## src/rtl/risc_pkg.sv

```systemverilog
// Shared definitions for the 8-bit RISC core: opcodes (also used by the ALU),
// sequencer phase encoding and widths.
package risc_pkg;

  localparam int unsigned PHASE_WIDTH   = 3;
  localparam int unsigned OP_CODE_WIDTH = 3;

  typedef logic [OP_CODE_WIDTH-1:0] opcode_t;

  localparam opcode_t OP_HLT = 3'd0;
  localparam opcode_t OP_SKZ = 3'd1;
  localparam opcode_t OP_ADD = 3'd2;
  localparam opcode_t OP_AND = 3'd3;
  localparam opcode_t OP_XOR = 3'd4;
  localparam opcode_t OP_LDA = 3'd5;
  localparam opcode_t OP_STO = 3'd6;
  localparam opcode_t OP_JMP = 3'd7;

  typedef enum logic [PHASE_WIDTH-1:0] {
    INST_ADDR  = 3'd0,
    INST_FETCH = 3'd1,
    INST_LOAD  = 3'd2,
    IDLE       = 3'd3,
    OP_ADDR    = 3'd4,
    OP_FETCH   = 3'd5,
    ALU_OP     = 3'd6,
    STORE      = 3'd7
  } phase_t;

  // Instructions that read an operand from memory and write the accumulator.
  function automatic logic is_aluop(input opcode_t op);
    return (op == OP_ADD) || (op == OP_AND) || (op == OP_XOR) || (op == OP_LDA);
  endfunction

endpackage

```

## src/rtl/risc_ctrl_decode.sv

```systemverilog
// Combinational phase/opcode/zero to control-strobe decode; all strobes are
// suppressed once the core has halted.
module risc_ctrl_decode
  import risc_pkg::*;
(
  input  phase_t  phase,
  input  opcode_t opcode,
  input  logic    zero,
  input  logic    halted,
  output logic    sel,
  output logic    rd,
  output logic    ld_ir,
  output logic    inc_pc,
  output logic    ld_pc,
  output logic    ld_ac,
  output logic    wr,
  output logic    data_e
);

  logic aluop;
  logic op_skz;
  logic op_sto;
  logic op_jmp;

  always_comb begin
    aluop  = is_aluop(opcode);
    op_skz = (opcode == OP_SKZ);
    op_sto = (opcode == OP_STO);
    op_jmp = (opcode == OP_JMP);

    sel    = 1'b0;
    rd     = 1'b0;
    ld_ir  = 1'b0;
    inc_pc = 1'b0;
    ld_pc  = 1'b0;
    ld_ac  = 1'b0;
    wr     = 1'b0;
    data_e = 1'b0;

    if (!halted) begin
      unique case (phase)
        INST_ADDR: sel = 1'b1;
        INST_FETCH: begin
          sel = 1'b1;
          rd  = 1'b1;
        end
        INST_LOAD, IDLE: begin
          sel   = 1'b1;
          rd    = 1'b1;
          ld_ir = 1'b1;
        end
        OP_ADDR: inc_pc = 1'b1;
        OP_FETCH: rd = aluop;
        ALU_OP: begin
          rd     = aluop;
          inc_pc = op_skz & zero;
          ld_pc  = op_jmp;
          data_e = op_sto;
        end
        STORE: begin
          rd     = aluop;
          ld_ac  = aluop;
          ld_pc  = op_jmp;
          data_e = op_sto;
          wr     = op_sto;
        end
      endcase
    end
  end

endmodule

```

## src/rtl/risc_controller.sv

```systemverilog
// Eight-phase instruction sequencer: phase counter with memory wait states,
// sticky halt flag, and strobe decode for the RISC datapath.
module risc_controller #(
  parameter int unsigned PHASE_WIDTH   = 3,
  parameter int unsigned OP_CODE_WIDTH = 3
) (
  input  logic                     clk,
  input  logic                     rst_n,
  input  logic [OP_CODE_WIDTH-1:0] opcode,
  input  logic                     zero,
  input  logic                     mem_ready,
  output logic                     sel,
  output logic                     rd,
  output logic                     ld_ir,
  output logic                     inc_pc,
  output logic                     ld_pc,
  output logic                     ld_ac,
  output logic                     wr,
  output logic                     data_e,
  output logic                     halt,
  output logic [PHASE_WIDTH-1:0]   phase
);

  import risc_pkg::*;

  phase_t phase_q;
  logic   halted;
  logic   stall;

  // Only the memory-read phases wait for read data.
  always_comb begin
    stall = !mem_ready &&
            ((phase_q == INST_FETCH) || ((phase_q == OP_FETCH) && is_aluop(opcode)));
  end

  always_ff @(posedge clk or negedge rst_n) begin
    if (!rst_n) begin
      phase_q <= INST_ADDR;
      halted  <= 1'b0;
    end else if (!halted) begin
      if ((phase_q == OP_ADDR) && (opcode == OP_HLT)) begin
        halted <= 1'b1;
      end else if (!stall) begin
        phase_q <= phase_t'(phase_q + 1'b1);
      end
    end
  end

  risc_ctrl_decode u_decode (
    .phase  (phase_q),
    .opcode (opcode),
    .zero   (zero),
    .halted (halted),
    .sel    (sel),
    .rd     (rd),
    .ld_ir  (ld_ir),
    .inc_pc (inc_pc),
    .ld_pc  (ld_pc),
    .ld_ac  (ld_ac),
    .wr     (wr),
    .data_e (data_e)
  );

  assign halt  = halted;
  assign phase = phase_q;

endmodule

```

## config.mk

```make
export PLATFORM = asap7
export DESIGN_NAME = risc_controller
export DESIGN_NICKNAME = d
export VERILOG_FILES = /design/src/rtl/risc_pkg.sv /design/src/rtl/risc_ctrl_decode.sv /design/src/rtl/risc_controller.sv
export SDC_FILE = /design/constraint.sdc
export NUM_CORES = 1
export LEC_CHECK = 0
export BUFFER_PORTS_ARGS = -buffer_cell BUFx4_ASAP7_75t_R
export CAP_MARGIN = 20
export CORE_AREA = 0.8 0.8 4.9 5.1
export CORNER = WC
export CTS_BUF_LIST = BUFx4_ASAP7_75t_R BUFx8_ASAP7_75t_R BUFx16f_ASAP7_75t_R
export DETAILED_ROUTE_END_ITERATION = 8
export DIE_AREA = 0 0 5.7 5.9
export SYNTH_ARGS = -nofsm -noshare
export SYNTH_HDL_FRONTEND = slang
export SYNTH_SLANG_ARGS = --single-unit
```

## constraint.sdc

```tcl
# times in ps, capacitances in fF
create_clock -name clk -period 838 [get_ports clk]
set_clock_uncertainty 5 [all_clocks]
set_input_delay 251.4 -clock clk [delete_from_list [all_inputs] [get_ports clk]]
set_output_delay 251.4 -clock clk [all_outputs]
set_load 1 [all_outputs]
```

==> flow_metrics.tcl, run 1 <==
set metrics [dict create \
    worst_pin_slew_ps 110 \
    fin_crit_ps 683 \
    finalWirelength_um 96 \
    stdcell_area_um2 7.64 \
    seq_area_frac_synth_pct 32.6 \
    die_h_um 5.90 \
    cts_root_buffer "BUFx4" \
    final_nets 69 \
    vias 421 \
    synth_xor_area_share_pct 6.90 \
    nFillCells 106 \
    combinationalPowerShare_pct 55.6 \
    core.rowCount 15 \
    layout-drive-gt1-share_pct 61.7 \
    path_max_fanout 4 \
    finalCritPeriodShare_pct 81.5 \
    cts_buffers 3 \
    ys_types 24 \
    wl_m4_um 8 \
    final_common_cell "BUFx4" \
    clock_sinks 4 \
    p_switching_mw 0.0151 \
    die-area_um2 33.6 \
    pwr-share-seq_pct 29.5 \
    worstSetupPathType "in2out" \
    ys_ff_latch 4 \
    synth-compound-area-share_pct 11.6 \
    ctsResizeCount 0 \
    ant_nets 0 \
    drcViolationCount 0 \
    worstPathArrival_ps 426 \
    ys.warnings.count 1 \
    die_w_um 5.70 \
    detailed_place.area_um2 7.33 \
    place.gp.congestion 0.458 \
    worstPathRequired_ps 582 \
    syn_area_um2 4.65 \
    whs_path_depth 2 \
    postCtsSetupBuffers 0 \
    m2_length_um 35 \
    wire_per_inst_um 1.07 \
    antenna-diode-count 0 \
    final_cells 90 \
    syn_avg_cell_area_um2 0.122 \
    clock.fmax_ghz 1.46 \
    worst-r2r-cell-count 3 \
    grt_max_degree 8 \
    area_growth_syn_to_layout_pct 64.3 \
    start_util_pct 28.4 \
    synth.top_cell.area_share_pct 32.6 \
    relSlewSlack_pct 65.5 \
    start_kind "input port" \
    synth_top_cell_by_area "DFFASRHQNx1" \
    io_buffers 18 \
    clock_latency_ps 63 \
    first_iter_violations 13 \
    synth_comb_area_leader "simple AND/OR/NAND/NOR gates" \
    dr_wl_m3_um 45 \
    vdd_drop_max_mv 1.29 \
    grt-ovfl-total 0 \
    syn-instance-count 38 \
    cell_internal_pwr_mw 0.0293 \
    drt_first_pass_iters 2 \
    synthSimpleGateAreaFrac_pct 35.4 \
    synth_adder_area_share_pct 0 \
    p_sw_share_pct 34.0 \
    p_leak_nw 98.7 \
    cts_tree "built" \
    clk_pin_slew_worst_paths_ps 15 \
    grt_usage_pct 3.94 \
    grt_pass1_vias 412 \
    setup_viol 0 \
    final-max-slew-violation-count 0 \
    place_ws_ps 154 \
    cts.path.max_buffers 2 \
    core_um2 16.4 \
    dpl.hpwl_um 81.7 \
    synth_area_leaders "DFFASRHQNx1, AND3x1, AND2x2" \
    power_mw 0.0445 \
    grt_pass1_wl_um 163 \
    layout_setup_ws_ps 155 \
    endpoint_kind "output port" \
    clkPwrFrac_pct 14.9 \
    layout_common_cells "BUFx4, INVx1, AND3x1, DFFASRHQNx1, TIEHIx1" \
    dp_cells 87 \
    rsz0062_at_grt "false" \
    status "completed" \
    hold_viol 0 \
    h-tree-depth 1 \
    worstHoldPathType "reg2reg" \
    io_pins 19 \
    cts_hold_buf 0 \
    tns_ps 0 \
    maxCapViolations 0 \
    p_per_area_nw_per_um2 5820 \
    vias_per_cell 4.68 \
]
-- Yosys cell counts (all sizes together) --
master / count
XOR2: 1
INV: 7
OA21: 1
OR3: 2
OR2: 1
AND2: 4
OAI21: 1
BUF: 2
AO21: 1
AND3: 5
DFFASRHQN: 4
AND5: 1
TIEHI: 1
AND4: 2
NOR2: 1
OA211: 2
XNOR2: 1
NAND2: 1
-- final timing paths --
check	startpoint	to	slack, ps
max	opcode[1]	rd	155
min	phase[0]$_DFFE_PN0P_	phase[0]$_DFFE_PN0P_	133
max reg2reg	phase[1]$_DFFE_PN0P_	phase[0]$_DFFE_PN0P_	534
min reg2reg	phase[0]$_DFFE_PN0P_	phase[0]$_DFFE_PN0P_	133
max in group asynchronous	rst_n	halt$_DFF_PN0_	635
min in group asynchronous	rst_n	phase[1]$_DFFE_PN0P_	180
-- kinds of logic after synthesis --
group | after synthesis
xor gates and xnor gates | 2
buffers and inverters | 9
and+or+nand+nor | 17
DFF | 4
other | 1
AOI/OAI and AO/OA | 5
-- critical path, stage by stage --
cell and delay, ps:
BUFx4 39, XOR2x2 46, OA211x2 49, BUFx4 42
-- metrics by stage --
stage / utilization [%] / hold WS, ps
floorplan: - / 122
global placement: 44.7 / 134
detailed placement: 44.7 / 133
CTS: 46.6 / 134
global route: 46.6 / 144
finish: 46.6 / 133
-- layout make-up --
cell class	count	area, um^2	share of cell area (%)
clock buffers	3	0.306	4.01
multi-input cells	24	2.51	32.8
repair buffers	18	1.84	24.0
inverters	7	0.423	5.53
tie cells	4	0.175	2.29
well taps	30	0.875	11.5
flip-flops and latches	4	1.52	19.8
-- registers in the layout, summed over array words and instances, names as in the netlist --
register	flops
phase	3
halt	1
-- routing by layer --
layer / GRT usage (%) / vias up / share of wire (%)
M7: 0 / - / 0
M6: 0 / 0 / 0
M5: 3.42 / 0 / 8.3
M4: 1.48 / 14 / 8.3
M3: 7.30 / 26 / 47
M2: 7.38 / 216 / 36
M1: - / 165 / -
-- power by group through the flow --
stage               Clock [mW]  Sequential, mW  Combinational, mW
CTS                    0.00669          0.0131             0.0250
global placement             0          0.0133             0.0249
global route           0.00697          0.0136             0.0262
detailed placement           0          0.0132             0.0250
floorplan                    0          0.0114             0.0177
finish                 0.00664          0.0131             0.0247
Note: power is estimated with default switching activity, not from simulation.
==> run 2: changes to the inputs <==
==> constraint.sdc (replaced) <==
# times in ps, capacitances in fF
create_clock -name clk -period 590 [get_ports clk]
set_clock_uncertainty 5 [all_clocks]
set_input_delay 177 -clock clk [delete_from_list [all_inputs] [get_ports clk]]
set_output_delay 177 -clock clk [all_outputs]
set_load 1 [all_outputs]
==> run 2 against run 1 <==
Against the previous run:
- first-iteration DRC count is 100% lower
- non-clock buffer count did not move
- combinational power up 42%
- final cell count stayed put
- highest routed layer unchanged
==> flow_metrics.tcl, run 2 (synthesized netlist as in run 1, its figures left out) <==
set metrics [dict create \
    status "completed" \
    h-tree-depth 1 \
    dpl.hpwl_um 81.3 \
    ctsResizeCount 0 \
    die-area_um2 33.6 \
    finalCritPeriodShare_pct 96.5 \
    clock.fmax_ghz 1.76 \
    hold_viol 0 \
    worstHoldPathType "in2async" \
    grt-ovfl-total 0 \
    r2r_setup_slack_ps 284 \
    fin_crit_ps 570 \
    grt_usage_pct 3.68 \
    layout_common_cells "BUFx4, INVx1, AND3x1, DFFASRHQNx1, TIEHIx1" \
    power_mw 0.0631 \
    setup_viol 0 \
    cp_num_buf_inv 2 \
    hold_ws_ps 107 \
    drt_first_pass_iters 1 \
    worst-r2r-cell-count 3 \
    clock_sinks 4 \
    m2_length_um 35 \
    critical_path.slowest_cell "DFFASRHQNx1" \
    worstPathRequired_ps 408 \
    vias 410 \
    final_common_cell "BUFx4" \
    clkPwrFrac_pct 14.8 \
    worstSetupPathType "reg2out" \
    final-max-slew-violation-count 0 \
    endpoint_kind "output port" \
    worstPathArrival_ps 388 \
    layout-drive-gt1-share_pct 61.7 \
    postCtsSetupBuffers 0 \
    core.rowCount 15 \
    path_cells "INVx5 > AND3x2 > AND4x2 > AND2x4 > BUFx4" \
    place.gp.congestion 0.458 \
    antenna-diode-count 0 \
    wl_m4_um 6 \
    clk_pin_slew_worst_paths_ps 15 \
    p_sw_share_pct 34.0 \
    grt_max_degree 8 \
    nFillCells 107 \
    start_util_pct 28.4 \
    crit_family "simple AND/OR/NAND/NOR gates" \
    detailed_place.area_um2 7.33 \
    drcViolationCount 0 \
    cts.path.max_buffers 2 \
    dp_cells 87 \
    combinationalPowerShare_pct 55.6 \
    vdd_drop_max_mv 1.71 \
    grt_pass1_wl_um 157 \
    stdcell_area_um2 7.64 \
    slowest_delay_ps 132 \
    final_nets 69 \
    ant_nets 0 \
    relSlewSlack_pct 64.4 \
    io_pins 19 \
    grt_pass1_vias 398 \
    cts_hold_buf 0 \
    path_max_fanout 6 \
    io_buffers 18 \
    die_h_um 5.90 \
    p_per_area_nw_per_um2 8260 \
    cts_buffers 3 \
    tns_ps 0 \
    largest_register_ffs 3 \
    cts_tree "built" \
    worst_pin_slew_ps 114 \
    final_cells 90 \
    start_kind "flip-flop" \
    p_leak_nw 98.7 \
    wire_per_inst_um 1.07 \
    die_w_um 5.70 \
    core_um2 16.4 \
    vias_per_cell 4.56 \
    first_iter_violations 0 \
    rsz0062_at_grt "false" \
    maxCapViolations 0 \
    p_switching_mw 0.0214 \
    pwr-share-seq_pct 29.6 \
    finalWirelength_um 96 \
    critical_path_depth 5 \
    clock_latency_ps 62 \
    cell_internal_pwr_mw 0.0416 \
    area_growth_syn_to_layout_pct 64.3 \
    cts_root_buffer "BUFx4" \
    dr_wl_m3_um 48 \
]
-- run 2: worst reg2reg max path, stage by stage, from the launching register on --
cell and delay (ps):
DFFASRHQNx1 132, OA211x2 86, OR3x1 46, AND2x2 31
-- run 2: metrics by stage --
step | utilization, % | setup WS (ps)
3_3_place_gp | 44.7 | 56.2
4_1_cts | 46.6 | 21.4
5_1_grt | 46.6 | 15.3
2_1_floorplan | - | 112
6_report | 46.6 | 20.4
3_5_place_dp | 44.7 | 55.6
-- run 2: final timing paths --
kind	start	end
hold reg to reg	phase[0]$_DFFE_PN0P_	phase[0]$_DFFE_PN0P_
hold / removal	rst_n	phase[1]$_DFFE_PN0P_
setup / recovery	phase[1]$_DFFE_PN0P_	wr
max in group asynchronous	rst_n	phase[0]$_DFFE_PN0P_
min in group clk	phase[0]$_DFFE_PN0P_	phase[0]$_DFFE_PN0P_
setup reg to reg	phase[1]$_DFFE_PN0P_	phase[0]$_DFFE_PN0P_
-- run 2: final cells by class --
| cell class | instances | area [um^2] | area share (%) |
|---|---|---|---|
| Timing Repair Buffer | 18 | 1.84 | 24.0 |
| Clock buffer | 3 | 0.306 | 4.01 |
| Inverter | 7 | 0.423 | 5.53 |
| Tie cell | 4 | 0.175 | 2.29 |
| Sequential cell | 4 | 1.52 | 19.8 |
| Multi-Input combinational cell | 24 | 2.51 | 32.8 |
| Tap cell | 30 | 0.875 | 11.5 |
-- run 2: power by group through the flow --
stage | Combinational [mW] | Sequential [mW] | Clock, mW
global route | 0.0370 | 0.0192 | 0.00974
CTS | 0.0355 | 0.0187 | 0.00940
global placement | 0.0353 | 0.0189 | 0
floorplan | 0.0251 | 0.0162 | 0
finish | 0.0351 | 0.0187 | 0.00935
detailed placement | 0.0354 | 0.0188 | 0
-- run 2: layer usage --
layer	global-route usage, %	part of all wire [%]	vias to the layer above
M1	-	-	165
M2	7.38	36	208
M3	7.20	50	26
M4	0.862	6.3	11
M5	2.63	5.2	0
M6	0	0	0
M7	0	0	-
==> run 3: changes to the inputs <==
--- a/config.mk
+++ b/config.mk
@@ -7,11 +7,11 @@
 export LEC_CHECK = 0
 export BUFFER_PORTS_ARGS = -buffer_cell BUFx4_ASAP7_75t_R
 export CAP_MARGIN = 20
-export CORE_AREA = 0.8 0.8 4.9 5.1
+export CORE_AREA = 1 1 5.1 5.3
 export CORNER = WC
 export CTS_BUF_LIST = BUFx4_ASAP7_75t_R BUFx8_ASAP7_75t_R BUFx16f_ASAP7_75t_R
 export DETAILED_ROUTE_END_ITERATION = 8
-export DIE_AREA = 0 0 5.7 5.9
+export DIE_AREA = 0 0 6.1 6.3
 export SYNTH_ARGS = -nofsm -noshare
 export SYNTH_HDL_FRONTEND = slang
 export SYNTH_SLANG_ARGS = --single-unit
==> constraint.sdc (replaced) <==
# times in ps, capacitances in fF
create_clock -name clk -period 520 [get_ports clk]
set_clock_uncertainty 5 [all_clocks]
set_input_delay 156 -clock clk [delete_from_list [all_inputs] [get_ports clk]]
set_output_delay 156 -clock clk [all_outputs]
set_load 1 [all_outputs]
==> run 3 against run 2 <==
Against the previous run:
- register-to-register slack worse by 76 ps
- setup slack got worse by 5.5 ps
- clock-buffer cell count unchanged
- sequential power about the same
- sequential share of layout area down 1.2 points
- die area increased by 14%
- utilization is 2.9 points higher
- non-clock buffer count rose by 5
- critical path depth unchanged
- routed wire length increased by 10%
- largest power group unchanged
- clock power is 14% higher
==> flow_metrics.tcl, run 3 (synthesized netlist as in run 1, its figures left out) <==
set metrics [dict create \
    layout-drive-gt1-share_pct 64.6 \
    final-max-slew-violation-count 0 \
    grt_pass1_wl_um 178 \
    vias_per_cell 4.46 \
    grt_usage_pct 3.77 \
    grt_use_m3_pct 6.83 \
    worst-r2r-cell-count 4 \
    io_pins 19 \
    detailed_place.area_um2 7.48 \
    finalCritPeriodShare_pct 97.1 \
    maxCapViolations 0 \
    cts_hold_buf 0 \
    dr_wl_m3_um 50 \
    p_per_area_nw_per_um2 9490 \
    clock_latency_ps 63 \
    relSlewSlack_pct 67.9 \
    place_ws_ps 27.3 \
    fin_crit_ps 505 \
    cts_root_buffer "BUFx4" \
    cts.path.max_buffers 2 \
    hold_viol 0 \
    busiest_layer "M2" \
    worstPathArrival_ps 344 \
    worstSetupPathType "reg2out" \
    hold_ws_ps 85.3 \
    worstHoldPathType "in2async" \
    vias 424 \
    wire_per_inst_um 1.12 \
    p_leak_nw 106 \
    start_util_pct 28.4 \
    io_buffers 18 \
    layout_common_cells "BUFx4, BUFx2" \
    die-area_um2 38.4 \
    cts_buffers 3 \
    start_kind "flip-flop" \
    core_um2 16.4 \
    grt-ovfl-total 0 \
    setup_viol 0 \
    first_iter_violations 4 \
    status "completed" \
    wl_m4_um 16 \
    antenna-diode-count 0 \
    stdcell_area_um2 8.12 \
    grtUsagem4_pct 3.67 \
    rsz0062_at_grt "false" \
    endpoint_kind "output port" \
    tns_ps 0 \
    path_max_fanout 4 \
    grt_pass1_vias 445 \
    vdd_drop_max_mv 2.21 \
    cts_tree "built" \
    layout_setup_ws_ps 14.9 \
    grt_max_degree 8 \
    core.rowCount 15 \
    final_nets 74 \
    h-tree-depth 1 \
    place.gp.congestion 0.465 \
    clock_sinks 4 \
    final_common_cell "BUFx4" \
    largest_register_ffs 3 \
    clock.fmax_ghz 1.98 \
    gr-usage-m2_pct 7.11 \
    die_w_um 6.10 \
    area_growth_syn_to_layout_pct 74.6 \
    dpl.hpwl_um 88.2 \
    finalWirelength_um 106 \
    clk_pin_slew_worst_paths_ps 15 \
    die_h_um 6.30 \
    worst_pin_slew_ps 103 \
    drt_first_pass_iters 2 \
    drcViolationCount 0 \
    m2_length_um 32 \
    worstPathRequired_ps 359 \
    ant_nets 0 \
]
-- run 3: cell types whose count changed in the layout (fill, tap and decap cells not counted) --
| cell | previous run | this run |
|---|---|---|
| BUFx2 | 0 | 5 |
| AND3x2 | 1 | 0 |
| AND3x4 | 0 | 1 |
| BUFx4 | 21 | 20 |
| BUFx4f | 0 | 1 |
-- run 3: worst paths after layout --
check                                       endpoint            startpoint  slack [ps]
worst max-delay path                              wr  phase[2]$_DFFE_PN0P_          15
worst min-delay path            phase[1]$_DFFE_PN0P_                 rst_n          85
worst max register to register  phase[1]$_DFFE_PN0P_  phase[1]$_DFFE_PN0P_         208
worst min register to register  phase[0]$_DFFE_PN0P_  phase[0]$_DFFE_PN0P_         132
max in group asynchronous       phase[2]$_DFFE_PN0P_                 rst_n         412
min in group clk                phase[0]$_DFFE_PN0P_  phase[0]$_DFFE_PN0P_         132
-- run 3: through the flow --
step	power, mW	utilization [%]	cells
final	0.0771	49.5	95
after global routing	0.0810	49.5	95
after CTS	0.0773	49.0	94
after detailed placement	0.0635	45.6	89
after global placement	0.0632	45.6	89
after floorplan	0.0469	-	41
-- run 3: power breakdown --
part	internal [mW]	switching, mW
logic	0.0297	0.0177
clock network	0.00802	0.00271
registers	0.0133	0.00556
-- run 3: per-layer routing --
metal | vias to the layer above | share of wire, %
M1 | 175 | -
M2 | 206 | 30
M3 | 31 | 47
M4 | 12 | 15
M5 | 0 | 4.7
M6 | 0 | 0
M7 | - | 0
-- run 3: area by class of cell --
class | count | area (um^2)
clock buffer | 3 | 0.306
fill | 98 | 8.28
inverter | 7 | 0.423
multi-input combinational | 24 | 2.61
sequential | 4 | 1.52
tap | 30 | 0.875
tie | 4 | 0.175
timing repair buffer | 23 | 2.22
-- run 3: repair_timing --
| action | CTS | global route |
|---|---|---|
| gates resized for setup | 1 | 1 |
| setup endpoints to repair | 1 | 1 |
| setup buffers | 2 | 1 |
| pin swaps | 0 | 1 |
| cloned | 0 | 0 |
-- run 3: worst max-delay path, cell delays in order (launching register included) --
cell,delay [ps]
DFFASRHQNx1,115
INVx4,20
AND3x4,40
AND4x2,52
AND2x4,30
BUFx4f,23
